===== config.mk =====
export PLATFORM = ihp-sg13g2
export DESIGN_NAME = x_pcie_rx_gear_align
export DESIGN_NICKNAME = d
export VERILOG_FILES = /design/src/rtl/x_pcie_rx_gear_align.sv
export SDC_FILE = /design/constraint.sdc
export NUM_CORES = 1
export LEC_CHECK = 0
export ABC_CLOCK_PERIOD_IN_PS = 2500
export BUFFER_PORTS_ARGS = -buffer_cell sg13g2_buf_2
export CORE_MARGIN = 22
export CORE_UTILIZATION = 45
export CTS_CLUSTER_SIZE = 5
export DETAILED_ROUTE_END_ITERATION = 6
export HOLD_SLACK_MARGIN = 0.03
export PLACE_DENSITY = 0.79
export SLEW_MARGIN = 20
export SYNTH_ARGS = -nofsm -noshare
export SYNTH_HDL_FRONTEND = slang
export SYNTH_SLANG_ARGS = --single-unit
export TNS_END_PERCENT = 50

===== constraint.sdc =====
create_clock -name clk -period 2.5 [get_ports clk]
set_input_delay 0 -clock clk [delete_from_list [all_inputs] [get_ports clk]]
set_output_delay 0 -clock clk [all_outputs]
set_load 0.03 [all_outputs]

===== src/rtl/x_pcie_rx_gear_align.sv =====
// x_pcie_rx_gear_align: packs CTC byte stream into COM-aligned 16-bit PIPE words
module x_pcie_rx_gear_align #(
  parameter logic [7:0] COM_BYTE   = 8'hBC,
  parameter bit         REALIGN_EN = 1'b1,
  parameter int         ERR_CNT_W  = 8
) (
  input  logic                 clk,
  input  logic                 rst_n,
  input  logic                 byte_en,
  input  logic [7:0]           data_in,
  input  logic                 kcntl_in,
  input  logic [2:0]           status_in,
  input  logic                 lanesync_in,
  output logic [15:0]          word_data,
  output logic [1:0]           word_kcntl,
  output logic [5:0]           word_status,
  output logic                 word_valid,
  output logic                 gear_locked,
  output logic                 realign_pulse,
  output logic [ERR_CNT_W-1:0] realign_cnt
);
  typedef enum logic [1:0] {IDLE, HUNT, LOCKED} state_t;
  state_t      r_state, w_nstate;
  logic        r_phase, w_nphase;
  logic [11:0] r_hold, w_nhold;
  logic        w_emit, w_pulse, w_inc;
  logic        w_acc, w_com;
  logic [11:0] w_in;
  assign w_acc = byte_en && lanesync_in;
  assign w_com = w_acc && kcntl_in && (data_in == COM_BYTE);
  assign w_in  = {status_in, kcntl_in, data_in};
  // next state: lane-sync loss wins, then hunt for COM, then pair bytes with odd-phase COM handling
  always_comb begin
    w_nstate = r_state;
    w_nphase = r_phase;
    w_nhold  = r_hold;
    w_emit   = 1'b0;
    w_pulse  = 1'b0;
    w_inc    = 1'b0;
    if (!lanesync_in) begin
      w_nstate = IDLE;
      w_nphase = 1'b0;
      w_nhold  = '0;
    end else begin
      case (r_state)
        IDLE: w_nstate = HUNT;
        HUNT: if (w_com) begin
          w_nhold  = w_in;
          w_nphase = 1'b1;
          w_nstate = LOCKED;
        end
        LOCKED: if (w_acc) begin
          if (!r_phase) begin
            w_nhold  = w_in;
            w_nphase = 1'b1;
          end else begin
            w_inc = w_com;
            if (w_com && REALIGN_EN) begin
              w_nhold  = w_in;
              w_pulse  = 1'b1;
            end else begin
              w_emit   = 1'b1;
              w_nphase = 1'b0;
            end
          end
        end
        default: w_nstate = IDLE;
      endcase
    end
  end
  // state, holding register and registered word/status outputs
  always_ff @(posedge clk) begin
    if (!rst_n) begin
      r_state       <= IDLE;
      r_phase       <= 1'b0;
      r_hold        <= '0;
      word_data     <= '0;
      word_kcntl    <= '0;
      word_status   <= '0;
      word_valid    <= 1'b0;
      gear_locked   <= 1'b0;
      realign_pulse <= 1'b0;
      realign_cnt   <= '0;
    end else begin
      r_state       <= w_nstate;
      r_phase       <= w_nphase;
      r_hold        <= w_nhold;
      word_valid    <= w_emit;
      gear_locked   <= (r_state == LOCKED);
      realign_pulse <= w_pulse;
      if (w_emit) begin
        word_data   <= {data_in, r_hold[7:0]};
        word_kcntl  <= {kcntl_in, r_hold[8]};
        word_status <= {status_in, r_hold[11:9]};
      end
      if (w_inc && !(&realign_cnt))
        realign_cnt <= realign_cnt + ERR_CNT_W'(1);
    end
  end
endmodule


==> results of run 1 <==
placed cells by master, fill, tap and decap left out, types with 3 or more instances in the layout:
master | netlist | layout
dfrbpq_1 | 50 | 50
buf_4 | 1 | 9
buf_1 | 6 | 16
nand4_1 | 5 | 5
and3_1 | 4 | 4
nor2_1 | 15 | 15
nor3_1 | 6 | 6
and2_1 | 4 | 4
buf_2 | 5 | 50
inv_1 | 8 | 14
dlygate4sd3_1 | 0 | 15
nand3_1 | 21 | 21
or2_1 | 8 | 8
nand2_1 | 32 | 32
o21ai_1 | 25 | 25
xor2_1 | 3 | 3
a22oi_1 | 3 | 3
tiehi | 1 | 50
a21oi_1 | 20 | 20
nand2b_1 | 8 | 8
nand3b_1 | 3 | 3
area by class of cell:
cell class                      instances  area, µm²
Clock inverter                          6       32.7
Clock buffer                            9        131
Multi-Input combinational cell        166       1530
Tie cell                               50        363
Inverter                                8       43.5
Sequential cell                        50       2450
Timing Repair Buffer                   81        815
Fill cell                             504       3670
metrics by stage:
step | worst slack, ns | total power (W) | instance area, µm² | util
6_report | 0.884 | 0.00145 | 5360 | 0.594
5_1_grt | 0.745 | 0.00149 | 5360 | 0.594
4_1_cts | 0.901 | 0.00146 | 5360 | 0.594
3_5_place_dp | 1.05 | 0.00114 | 4950 | 0.549
3_3_place_gp | 1.10 | 0.00113 | 4950 | 0.549
2_1_floorplan | 1.44 | 0.00112 | 4510 | -
worst max-delay path: cells and delay by family:
family | cells | cell delay [ns]
AO/OA/AOI/OAI | 2 | 0.34
AND/OR/NAND/NOR | 3 | 0.48
buffers and inverters | 4 | 0.90
how the worst max path moves through the flow:
stage                               from        endpoint  slack [ns]  cells after the start
after floorplan           realign_cnt[2]  realign_cnt[6]        1.44                      4
after global placement        data_in[0]  word_status[5]        1.10                      8
after detailed placement      data_in[0]  word_status[5]        1.05                      8
after CTS                     data_in[0]  word_status[5]        0.90                      9
after global routing          data_in[0]  word_status[2]        0.74                      9
final                         data_in[0]  word_status[2]        0.88                      9
repair_timing:
item | in CTS | in global routing
gates resized for setup | 0 | 0
hold buffers | 15 | 0
endpoints found under the setup margin | 0 | 0
hold endpoints to repair | 26 | 0
layer usage:
metal | GRT usage | part of all wire | vias up
Metal5 | 0 | 0.00050 | -
Metal4 | 0.000482 | 0.031 | 2
Metal2 | 0.154 | 0.56 | 843
Metal3 | 0.0848 | 0.41 | 50
Metal1 | - | - | 1066
state kept, by name (all words and copies together), names as in the netlist:
register and count:
word_valid 1, word_data 16, r_phase 1, r_hold 12
realign_cnt 8, word_status 6, realign_pulse 1, gear_locked 1
r_state 2, word_kcntl 2
kinds of logic (layout without fill, tap and decap cells):
logic type                after synthesis  after routing  share of synthesized area
other                                   1             50                    0.00175
buffers and inverters                  21            104                     0.0411
DFF                                    50             50                      0.590
AOI/OAI and AO/OA                      51             51                      0.116
xor gates and xnor gates                4              4                     0.0140
and+or+nand+nor                       111            111                      0.237
power groups by stage:
stage	logic (W)	clock network, W	registers [W]
floorplan	0.0000238	0	0.00109
finish	0.0000578	0.000313	0.00108
CTS	0.0000563	0.000327	0.00108
detailed placement	0.0000419	0	0.00109
global route	0.0000645	0.000354	0.00108
global placement	0.0000406	0	0.00109
==> results.md, run 1 <==
* Final Max Slew Viols at 0
* CORE AREA at 9030 µm²
* Tap cells at 0
* H-Tree Depth at 3
* Crit path capture type: flop
* GPL Wtd Cong at 0.526
* DR pass1 iterations at 4
* Main flop type after synthesis: dfrbpq_1
* Metal2 WL at 4450 µm
* Sequential power share at 0.744
* First-pass GRT wire length at 12,500 µm
* CTS Root Cell: buf_4
* Share of cells above drive strength 1 at 0.168
* Worst endpoint data arrival time at 1.73 ns
* CP required at 2.61 ns
* Post-Route Setup TNS at 0 ns
* Register area share after synthesis at 0.590
* CP cell instances: dlygate4sd3_1 -> buf_2 -> nand2b_1 -> or4_1 -> o21ai_1 -> buf_1 -> buf_1 -> nand3_1 -> o21ai_1
* Worst slew pin tran at 0.408 ns
* I/O Buffers at 50
* Gr ovfl total at 0
* Comb pwr share at 0.040
* Switching share of power at 0.142
* Maxcap violations at 0
* Hold_sp: lanesync_in
* Largest net degree at the start of global routing at 9
* Reg2reg path depth at 6
* Die Span Y at ~140 µm
* PD cells at 270 nW/µm²
* Clock Path Buffers at 2
* Die area at ~20,000 µm²
* Switching power at 0.000206 W
* Cell with the most instances after synthesis: dfrbpq_1
* Yosys top cell area share at 0.590
* Critical path type: in -> reg
* Final Cycle Share at 0.647
* DR WL Metal4 at roughly 240 µm
* ANT nets after route at 0
* Hpwl dp at 6200 µm
* Min cycle time layout at 1.62 ns
* Cts bufs inserted at 9
* Critical Path Source Type: input port
* Remaining DRCs at 0
* Via Count at ~2,000
* Outcome: finished clean
* CTS tree: done
* I/O pin cnt at 51
* R2R Setup Slk at 1.13 ns
* Starting DRT DRC Count at 92
* Largest area contributor in the netlist: dfrbpq_1
* Post-Syn Area at 4150 µm²
* Normalized max-slew margin at 0.837
* Hold Path Depth at 3
* Synth warn at 1
* Worst path max stage delay at 0.37 ns
* Finish-stage setup viols at 0
* Die Width at 140 µm
* Max IR drop VDD at 1.84 mV
* Top fanout value on the critical path at 8
* Critical R2R Launch: r_state[0]
* Hold Vio Cnt, Final at 0
* Nets at 382
* Seq cells post-synth at 50
* Most frequent cells after synthesis: 50 x dfrbpq_1, 32 x nand2_1, 25 x o21ai_1
* Internal power at 0.00124 W
* Max Fclk at between 0.6 and 0.7 GHz
* Overall global routing resource usage at 0.0577
* Cell count after synthesis at 238
* Hold crit path type: in -> reg
* Mean post-synth cell area at 17.5 µm²
* Postcts setup bufs at 0
* Yosys cell types at 30
* Vias in the first global route at roughly 2,000
* Crit path max-delay cell type: dlygate4sd3_1
* Floorplan row count at 25
* Leakage power at ~250 nW
* Post-route insts no fill at 370
* WL Metal3 at 3250 µm
* Hold EP: realign_pulse
* Largest cells by area after synthesis: dfrbpq_1 59%, nand2_1 5.6%, o21ai_1 5.5%
* Initial Utilization at 0.460
* Initial antenna violation count at 0
* RSZ-0062 raised after global routing: no
* Routed len/inst at 21.5 µm
* Power share of the clock group at 0.216
* Via density at 5.30
* WHS at 0.0577 ns
* Area Overhead vs Synth at 29.1%
* ANT cells at 0
* Max-fanout violation count at 0
* Clk sink count at 50
* Fin Clk Skew at between 0.003 and 0.004 ns
* Placed Cells at 340
* Later-pin clock latency in the skew report at 0.24 ns
* Terminus of the critical flop-to-flop path: r_hold[11]
* Clk pin slew, worst setup/hold paths at approximately 0.05 ns
* Wirelength, routed at 7950 µm
Note: power is estimated with default switching activity, not from simulation.
==> run 2: changes to the inputs <==
ABC_AREA = 1   (was default)
ABC_CLOCK_PERIOD_IN_PS = 1600   (was 2500)
clock period = 1.6 ns   (was 2.5 ns; I/O delays follow)
==> results.md, run 2 <==
* Outcome: finished clean (unchanged)
* ANT cells at 0 (unchanged)
* Register Area at 2450 µm² (unchanged)
* WL Metal3 at 3120 µm (was 3250 µm)
* Final Max Slew Viols at 0 (unchanged)
* Initial Utilization at 0.462 (was 0.460)
* Cell count after synthesis at 255 (was 238)
* Maxcap violations at 0 (unchanged)
* PD cells at 419 nW/µm² (was 270 nW/µm²)
* Clk pin slew, worst setup/hold paths at 0.05 ns (about the same)
* Crit path capture type: flop (unchanged)
* Comb pwr share at 0.036 (was 0.040)
* Simple-Gate Fraction of Synth Area at 0.268 (was 0.237)
* CTS tree: done (unchanged)
* Most common cell after layout, fill and taps aside: nor2_1
* Die area at 19,800 µm² (was 19,600 µm²)
* DR pass1 iterations at 4 (unchanged)
* Die Width at 141 µm (was 140 µm)
* Hold Vio Cnt, Final at 0 (unchanged)
* Top fanout value on the critical path at 8 (unchanged)
* Gr ovfl total at 0 (unchanged)
* Nets at 403 (was 382)
* DR WL Metal4 at 305 µm (was 243 µm)
* Wirelength, routed at 8350 µm (was 7950 µm)
* Postcts setup bufs at 0 (unchanged)
* Footprint of the multi-input gates at 1470 µm² (was 1530 µm²)
* Switching power at 0.000324 W (was 0.000206 W)
* Worst endpoint data arrival time at 1.52 ns (was 1.73 ns)
* Remaining DRCs at 0 (unchanged)
* Synth warn at 1 (unchanged)
* Biggest register: word_data (unchanged)
* Post-Syn Area at 4210 µm² (was 4150 µm²)
* Total power at 0.00226 W (was 0.00145 W)
* Normalized max-slew margin at 0.853 (was 0.837)
* Register area share after synthesis at 0.581 (was 0.590)
* Cell with the most instances after synthesis: nor2_1 (was dfrbpq_1)
* First-pass GRT wire length at 13,000 µm (was 12,500 µm)
* Largest net degree at the start of global routing at 9 (unchanged)
* Hold_sp: lanesync_in (unchanged)
* Max Fclk at 0.698 GHz
* Yosys cell types at 24 (was 30)
* Via density at 5.14 (was 5.30)
* Post-Route Setup TNS at 0 ns (unchanged)
* Overall global routing resource usage at 0.0594 (was 0.0577)
* Hpwl dp at 6500 µm (was 6200 µm)
* Mux cell area share after synthesis at 0 (unchanged)
* Main combinational cell family by area after synthesis: simple AND/OR/NAND/NOR gates (unchanged)
* Cts bufs inserted at 9 (unchanged)
* GPL Wtd Cong at 0.485 (was 0.526)
* Metal2 WL at 4920 µm (was 4450 µm)
* Starting DRT DRC Count at 120 (was 92)
* Internal power at 0.00194 W (was 0.00124 W)
* Share of cells above drive strength 1 at 0.197 (was 0.168)
* Max-fanout violation count at 0 (unchanged)
* Yosys top cell area share at 0.581 (was 0.590)
* Hold crit path type: in -> reg (unchanged)
* I/O pin cnt at 51 (unchanged)
* Compound-gate portion of the synthesized area at 0.0676 (was 0.116)
* H-Tree Depth at 3 (unchanged)
* Mean post-synth cell area at 16.5 µm² (was 17.5 µm²)
* Vias in the first global route at 2,021 (was 1,991)
* Tap cells at 0 (unchanged)
* ANT nets after route at 0 (unchanged)
* CORE AREA at 9120 µm² (was 9030 µm²)
* CTS resizes at 0 (unchanged)
* Critical path type: in -> reg (unchanged)
* XOR/XNOR Fraction of Synth Area at 0.0138 (was 0.0140)
* Later-pin clock latency in the skew report at 0.24 ns (about the same)
* Critical Path Source Type: input port (unchanged)
* Largest cells by area after synthesis: dfrbpq_1 58%, nor2_1 9.8%, nor3_1 5.6% (was dfrbpq_1 59%, nand2_1 5.6%, o21ai_1 5.5%)
* Seq cells post-synth at 50 (unchanged)
* Critical R2R Launch: r_state[1] (was r_state[0])
* Via Count at 2,009 (was 1,961)
* Area Overhead vs Synth at 28.2% (was 29.1%)
* Power share of the clock group at 0.219 (was 0.216)
* Worst slew pin tran at 0.367 ns (was 0.408 ns)
* Worst Setup SP: data_in[0] (unchanged)
* Most frequent cells after synthesis: 57 x nor2_1, 50 x dfrbpq_1, 27 x nand2_1 (was 50 x dfrbpq_1, 32 x nand2_1, 25 x o21ai_1)
* Biggest regs: word_data (16), r_hold (12), realign_cnt (8) (unchanged)
* Max IR drop VDD at 2.45 mV (was 1.84 mV)
* Commonest cells after routing, fill and taps aside: 57 x nor2_1, 50 x dfrbpq_1, 50 x tiehi, 50 x buf_2 (was 50 x dfrbpq_1, 50 x tiehi, 50 x buf_2, 32 x nand2_1, 25 x o21ai_1)
* Floorplan row count at 25 (unchanged)
* Final Cycle Share at 0.896
* Main flop type after synthesis: dfrbpq_1 (unchanged)
* Sequential power share at 0.745 (was 0.744)
* Routed len/inst at 21.3 µm (was 21.5 µm)
* CTS Hold Buffers Added at 15 (unchanged)
* Initial antenna violation count at 0 (unchanged)
* Largest area contributor in the netlist: dfrbpq_1 (unchanged)
* Fillcell total at 504 (unchanged)
* Switching share of power at 0.143 (was 0.142)
* CTS Root Cell: buf_4 (unchanged)
* Clock Path Buffers at 2 (unchanged)
* Finish-stage setup viols at 0 (unchanged)
* Leakage power at 254 nW (was 250 nW)
* Fin Clk Skew at 0.00500 ns (was 0.00373 ns)
* Min cycle time layout at 1.43 ns
* RSZ-0062 raised after global routing: no (unchanged)
* Clk sink count at 50 (unchanged)
* CP required at 1.69 ns (was 2.61 ns)
* Die Span Y at 141 µm (was 140 µm)
* I/O Buffers at 50 (unchanged)
* Number of flip-flops under the largest register name at 16 (unchanged)
-- run 2: cell count changes in the layout (fill, tap and decap cells not counted), moves of 5 or more --
cell      change
nor2_1       +42
nor3_1       +20
o21ai_1      -18
inv_1        +13
nand3_1       -9
or2_1         -8
nand2b_1      -6
nand2_1       -5
nor2_2        +5
-- run 2: worst paths after layout --
path	cells past startpoint	slack (ns)	end
worst min-delay path	5	0.06	realign_pulse
worst min register to register	2	0.30	r_hold[8]
worst max-delay path	11	0.17	word_data[12]
worst max register to register	9	0.27	word_data[12]
-- run 2: through the flow --
step           setup WS, ns  utilization  instances  instance area (µm²)  hold slack (ns)
2_1_floorplan         0.489            -        304                 4570           0.0859
3_3_place_gp          0.378        0.548        361                 4990            0.179
3_5_place_dp          0.342        0.548        361                 4990            0.183
4_1_cts               0.231        0.592        391                 5400           0.0446
5_1_grt              0.0796        0.592        391                 5400           0.0575
6_report              0.167        0.592        391                 5400           0.0614
-- run 2: power by group through the flow --
stage / Combinational, W / Clock (W) / Sequential [W]
floorplan: 0.0000290 / 0 / 0.00171
global placement: 0.0000547 / 0 / 0.00171
detailed placement: 0.0000556 / 0 / 0.00171
CTS: 0.0000784 / 0.000513 / 0.00168
global route: 0.0000894 / 0.000548 / 0.00168
finish: 0.0000810 / 0.000496 / 0.00168
-- run 2: cell type report --
class	count	share of cell area
inverter	24	0.0259
clock inverter	6	0.00605
sequential	50	0.453
clock buffer	9	0.0242
timing repair buffer	81	0.151
multi-input combinational	171	0.272
tie	50	0.0672
-- run 2: routing by layer --
layer   share of wire  track usage  vias to the layer above
Metal2           0.59        0.168                      881
Metal3           0.37       0.0795                       50
Metal1              -            -                     1078
Metal4          0.037      0.00166                        0
Metal5              0            0                        -
-- run 2: cell families (layout without fill, tap and decap cells) --
family                 after synthesis  in the layout
buffers and inverters               33            120
AO/OA/AOI/OAI                       29             29
flip-flops                          50             50
AND/OR/NAND/NOR                    138            138
other                                1             50
XOR/XNOR                             4              4
-- run 2: critical path, cell delays in order --
cell           delay [ns]
dlygate4sd3_1        0.36
buf_2                0.09
inv_1                0.03
nand2_1              0.05
nor2_2               0.06
nand3_1              0.16
nand3_1              0.13
buf_1                0.20
buf_1                0.20
nor2_1               0.09
nor3_1               0.15
==> run 3: changes to the inputs <==
SETUP_SLACK_MARGIN = 0.2   (was default)
==> results.md, run 3 (same netlist as run 2, synthesis figures left out) <==
* Outcome: finished clean (unchanged)
* RSZ-0062 raised after global routing: no (unchanged)
* Biggest regs: word_data (16), r_hold (12), realign_cnt (8) (unchanged)
* Hold crit path type: in -> reg (unchanged)
* CTS tree: done (unchanged)
* CTS Root Cell: buf_4 (unchanged)
* Finish-stage setup viols at 0 (unchanged)
* Floorplan row count at 25 (unchanged)
* Vias in the first global route at 2,021 (unchanged)
* Comb pwr share at 0.036 (about the same)
* Via density at 5.17 (was 5.14)
* DR pass1 iterations at 4 (unchanged)
* Crit path capture type: flop (unchanged)
* Placed Cells at 361 (unchanged)
* Area Overhead vs Synth at 28.6% (was 28.2%)
* Fillcell total at 504 (unchanged)
* Clk sink count at 50 (unchanged)
* Gr ovfl total at 0 (unchanged)
* Die Span Y at 141 µm (unchanged)
* Tap cells at 0 (unchanged)
* Via Count at 2,027 (was 2,009)
* CORE AREA at 9120 µm² (unchanged)
* Normalized max-slew margin at 0.854 (was 0.853)
* Switching power at 0.000319 W (was 0.000324 W)
* Post-route design area at 5420 µm² (was 5400 µm²)
* Leakage power at 253 nW (was 254 nW)
* Clock Path Buffers at 2 (unchanged)
* Internal power at 0.00194 W (about the same)
* Sequential power share at 0.746 (was 0.745)
* Starting DRT DRC Count at 116 (was 120)
* ANT cells at 0 (unchanged)
* Initial antenna violation count at 0 (unchanged)
* Power share of the clock group at 0.218 (was 0.219)
* Commonest cells after routing, fill and taps aside: 57 x nor2_1, 52 x buf_2, 50 x dfrbpq_1, 50 x tiehi (was 57 x nor2_1, 50 x dfrbpq_1, 50 x tiehi, 50 x buf_2)
* Largest net degree at the start of global routing at 9 (unchanged)
* Hpwl dp at 6500 µm (unchanged)
* Post-Route Setup TNS at 0 ns (unchanged)
* Final Max Slew Viols at 0 (unchanged)
* Post-route insts no fill at 392 (was 391)
* GPL Wtd Cong at 0.485 (unchanged)
* Fin Clk Skew at 0.00472 ns (was 0.00500 ns)
* ANT nets after route at 0 (unchanged)
* Min cycle time layout at 1.28 ns (was 1.43 ns)
* Most common cell after layout, fill and taps aside: nor2_1 (unchanged)
* I/O Buffers at 50 (unchanged)
* Placed Area at 4990 µm² (unchanged)
* Cts bufs inserted at 9 (unchanged)
* Routed len/inst at 21.3 µm (about the same)
* DR WL Metal4 at 315 µm (was 305 µm)
* Final Cycle Share at 0.801 (was 0.896)
* Worst setup margin at 0.319 ns (was 0.167 ns)
* I/O pin cnt at 51 (unchanged)
* H-Tree Depth at 3 (unchanged)
* Maxcap violations at 0 (unchanged)
* Share of cells above drive strength 1 at 0.204 (was 0.197)
* Initial Utilization at 0.462 (unchanged)
* Max-fanout violation count at 0 (unchanged)
* Switching share of power at 0.141 (was 0.143)
* First-pass GRT wire length at 13,000 µm (unchanged)
* Clk pin slew, worst setup/hold paths at 0.05 ns (about the same)
* Die Width at 141 µm (unchanged)
* Metal2 WL at 4930 µm (was 4920 µm)
* Number of flip-flops under the largest register name at 16 (unchanged)
* Top fanout value on the critical path at 8 (unchanged)
* Wirelength, routed at 8360 µm (was 8350 µm)
* Die area at 19,800 µm² (unchanged)
* Nets at 404 (was 403)
* Overall global routing resource usage at 0.0594 (unchanged)
* Max IR drop VDD at 2.43 mV (was 2.45 mV)
* Max Fclk at 0.780 GHz (was 0.698 GHz)
* WL Metal3 at 3120 µm (about the same)
* Dpl ws at 0.342 ns (unchanged)
* Biggest register: word_data (unchanged)
* Later-pin clock latency in the skew report at 0.23 ns (was 0.24 ns)
* Worst endpoint data arrival time at 1.39 ns (was 1.52 ns)
* CP required at 1.71 ns (was 1.69 ns)
* Hold Vio Cnt, Final at 0 (unchanged)
* Critical Path Source Type: flop (was input port)
* Remaining DRCs at 0 (unchanged)
* Worst slew pin tran at 0.366 ns (was 0.367 ns)
* PD cells at 416 nW/µm² (was 419 nW/µm²)
* Total power at 0.00226 W (about the same)
* Critical path type: reg -> reg (was in -> reg)
-- run 3: changes by cell type in the layout (fill, tap and decap cells not counted) --
cell / delta
buf_2: +2
buf_1: -2
buf_4: +1
-- run 3: per-layer routing --
metal,vias up,part of all wire,GRT usage
Metal1,1080,-,-
Metal2,895,0.59,0.168
Metal3,52,0.37,0.0795
Metal4,0,0.038,0.00166
Metal5,-,0,0
-- run 3: per-stage QoR --
stage	utilization	hold slack, ns
after floorplan	-	0.0859
after global placement	0.548	0.179
after detailed placement	0.548	0.183
after CTS	0.592	0.0446
after global routing	0.594	0.0575
final	0.594	0.0714
-- run 3: worst paths after layout --
| path | slack [ns] | endpoint | cells past startpoint | start |
|---|---|---|---|---|
| max reg2reg | 0.32 | r_hold[6] | 8 | r_state[1] |
| min | 0.07 | realign_pulse | 5 | lanesync_in |
| min reg2reg | 0.30 | r_hold[8] | 2 | r_hold[8] |
| max | 0.32 | r_hold[6] | 8 | r_state[1] |
-- run 3: cell type report --
cell class,count,area (µm²),share of cell area
Tie cell,50,363,0.0670
Inverter,24,140,0.0258
Multi-Input combinational cell,171,1470,0.272
Clock inverter,6,32.7,0.00603
Clock buffer,9,131,0.0241
Sequential cell,50,2450,0.452
Timing Repair Buffer,82,833,0.154
-- run 3: what timing repair did --
action | CTS | global route
resized for setup | 0 | 2
setup buffers | 0 | 1
hold buffers | 15 | 0
endpoints found under the hold margin | 27 | 0
setup endpoints to repair | 0 | 16
-- run 3: power groups by stage --
stage | Clock, W | Sequential, W | Combinational, W
6_report | 0.000491 | 0.00168 | 0.0000811
5_1_grt | 0.000548 | 0.00168 | 0.0000894
4_1_cts | 0.000513 | 0.00168 | 0.0000784
3_5_place_dp | 0 | 0.00171 | 0.0000556
3_3_place_gp | 0 | 0.00171 | 0.0000547
2_1_floorplan | 0 | 0.00171 | 0.0000290
-- run 3: critical path: stages, from the launching register on --
cell and delay, ns:
dfrbpq_1 0.22, inv_2 0.05, nor2_2 0.08, nand2_1 0.10
o21ai_1 0.15, nand2_1 0.28, buf_1 0.17, nand2_1 0.05
a21oi_1 0.06
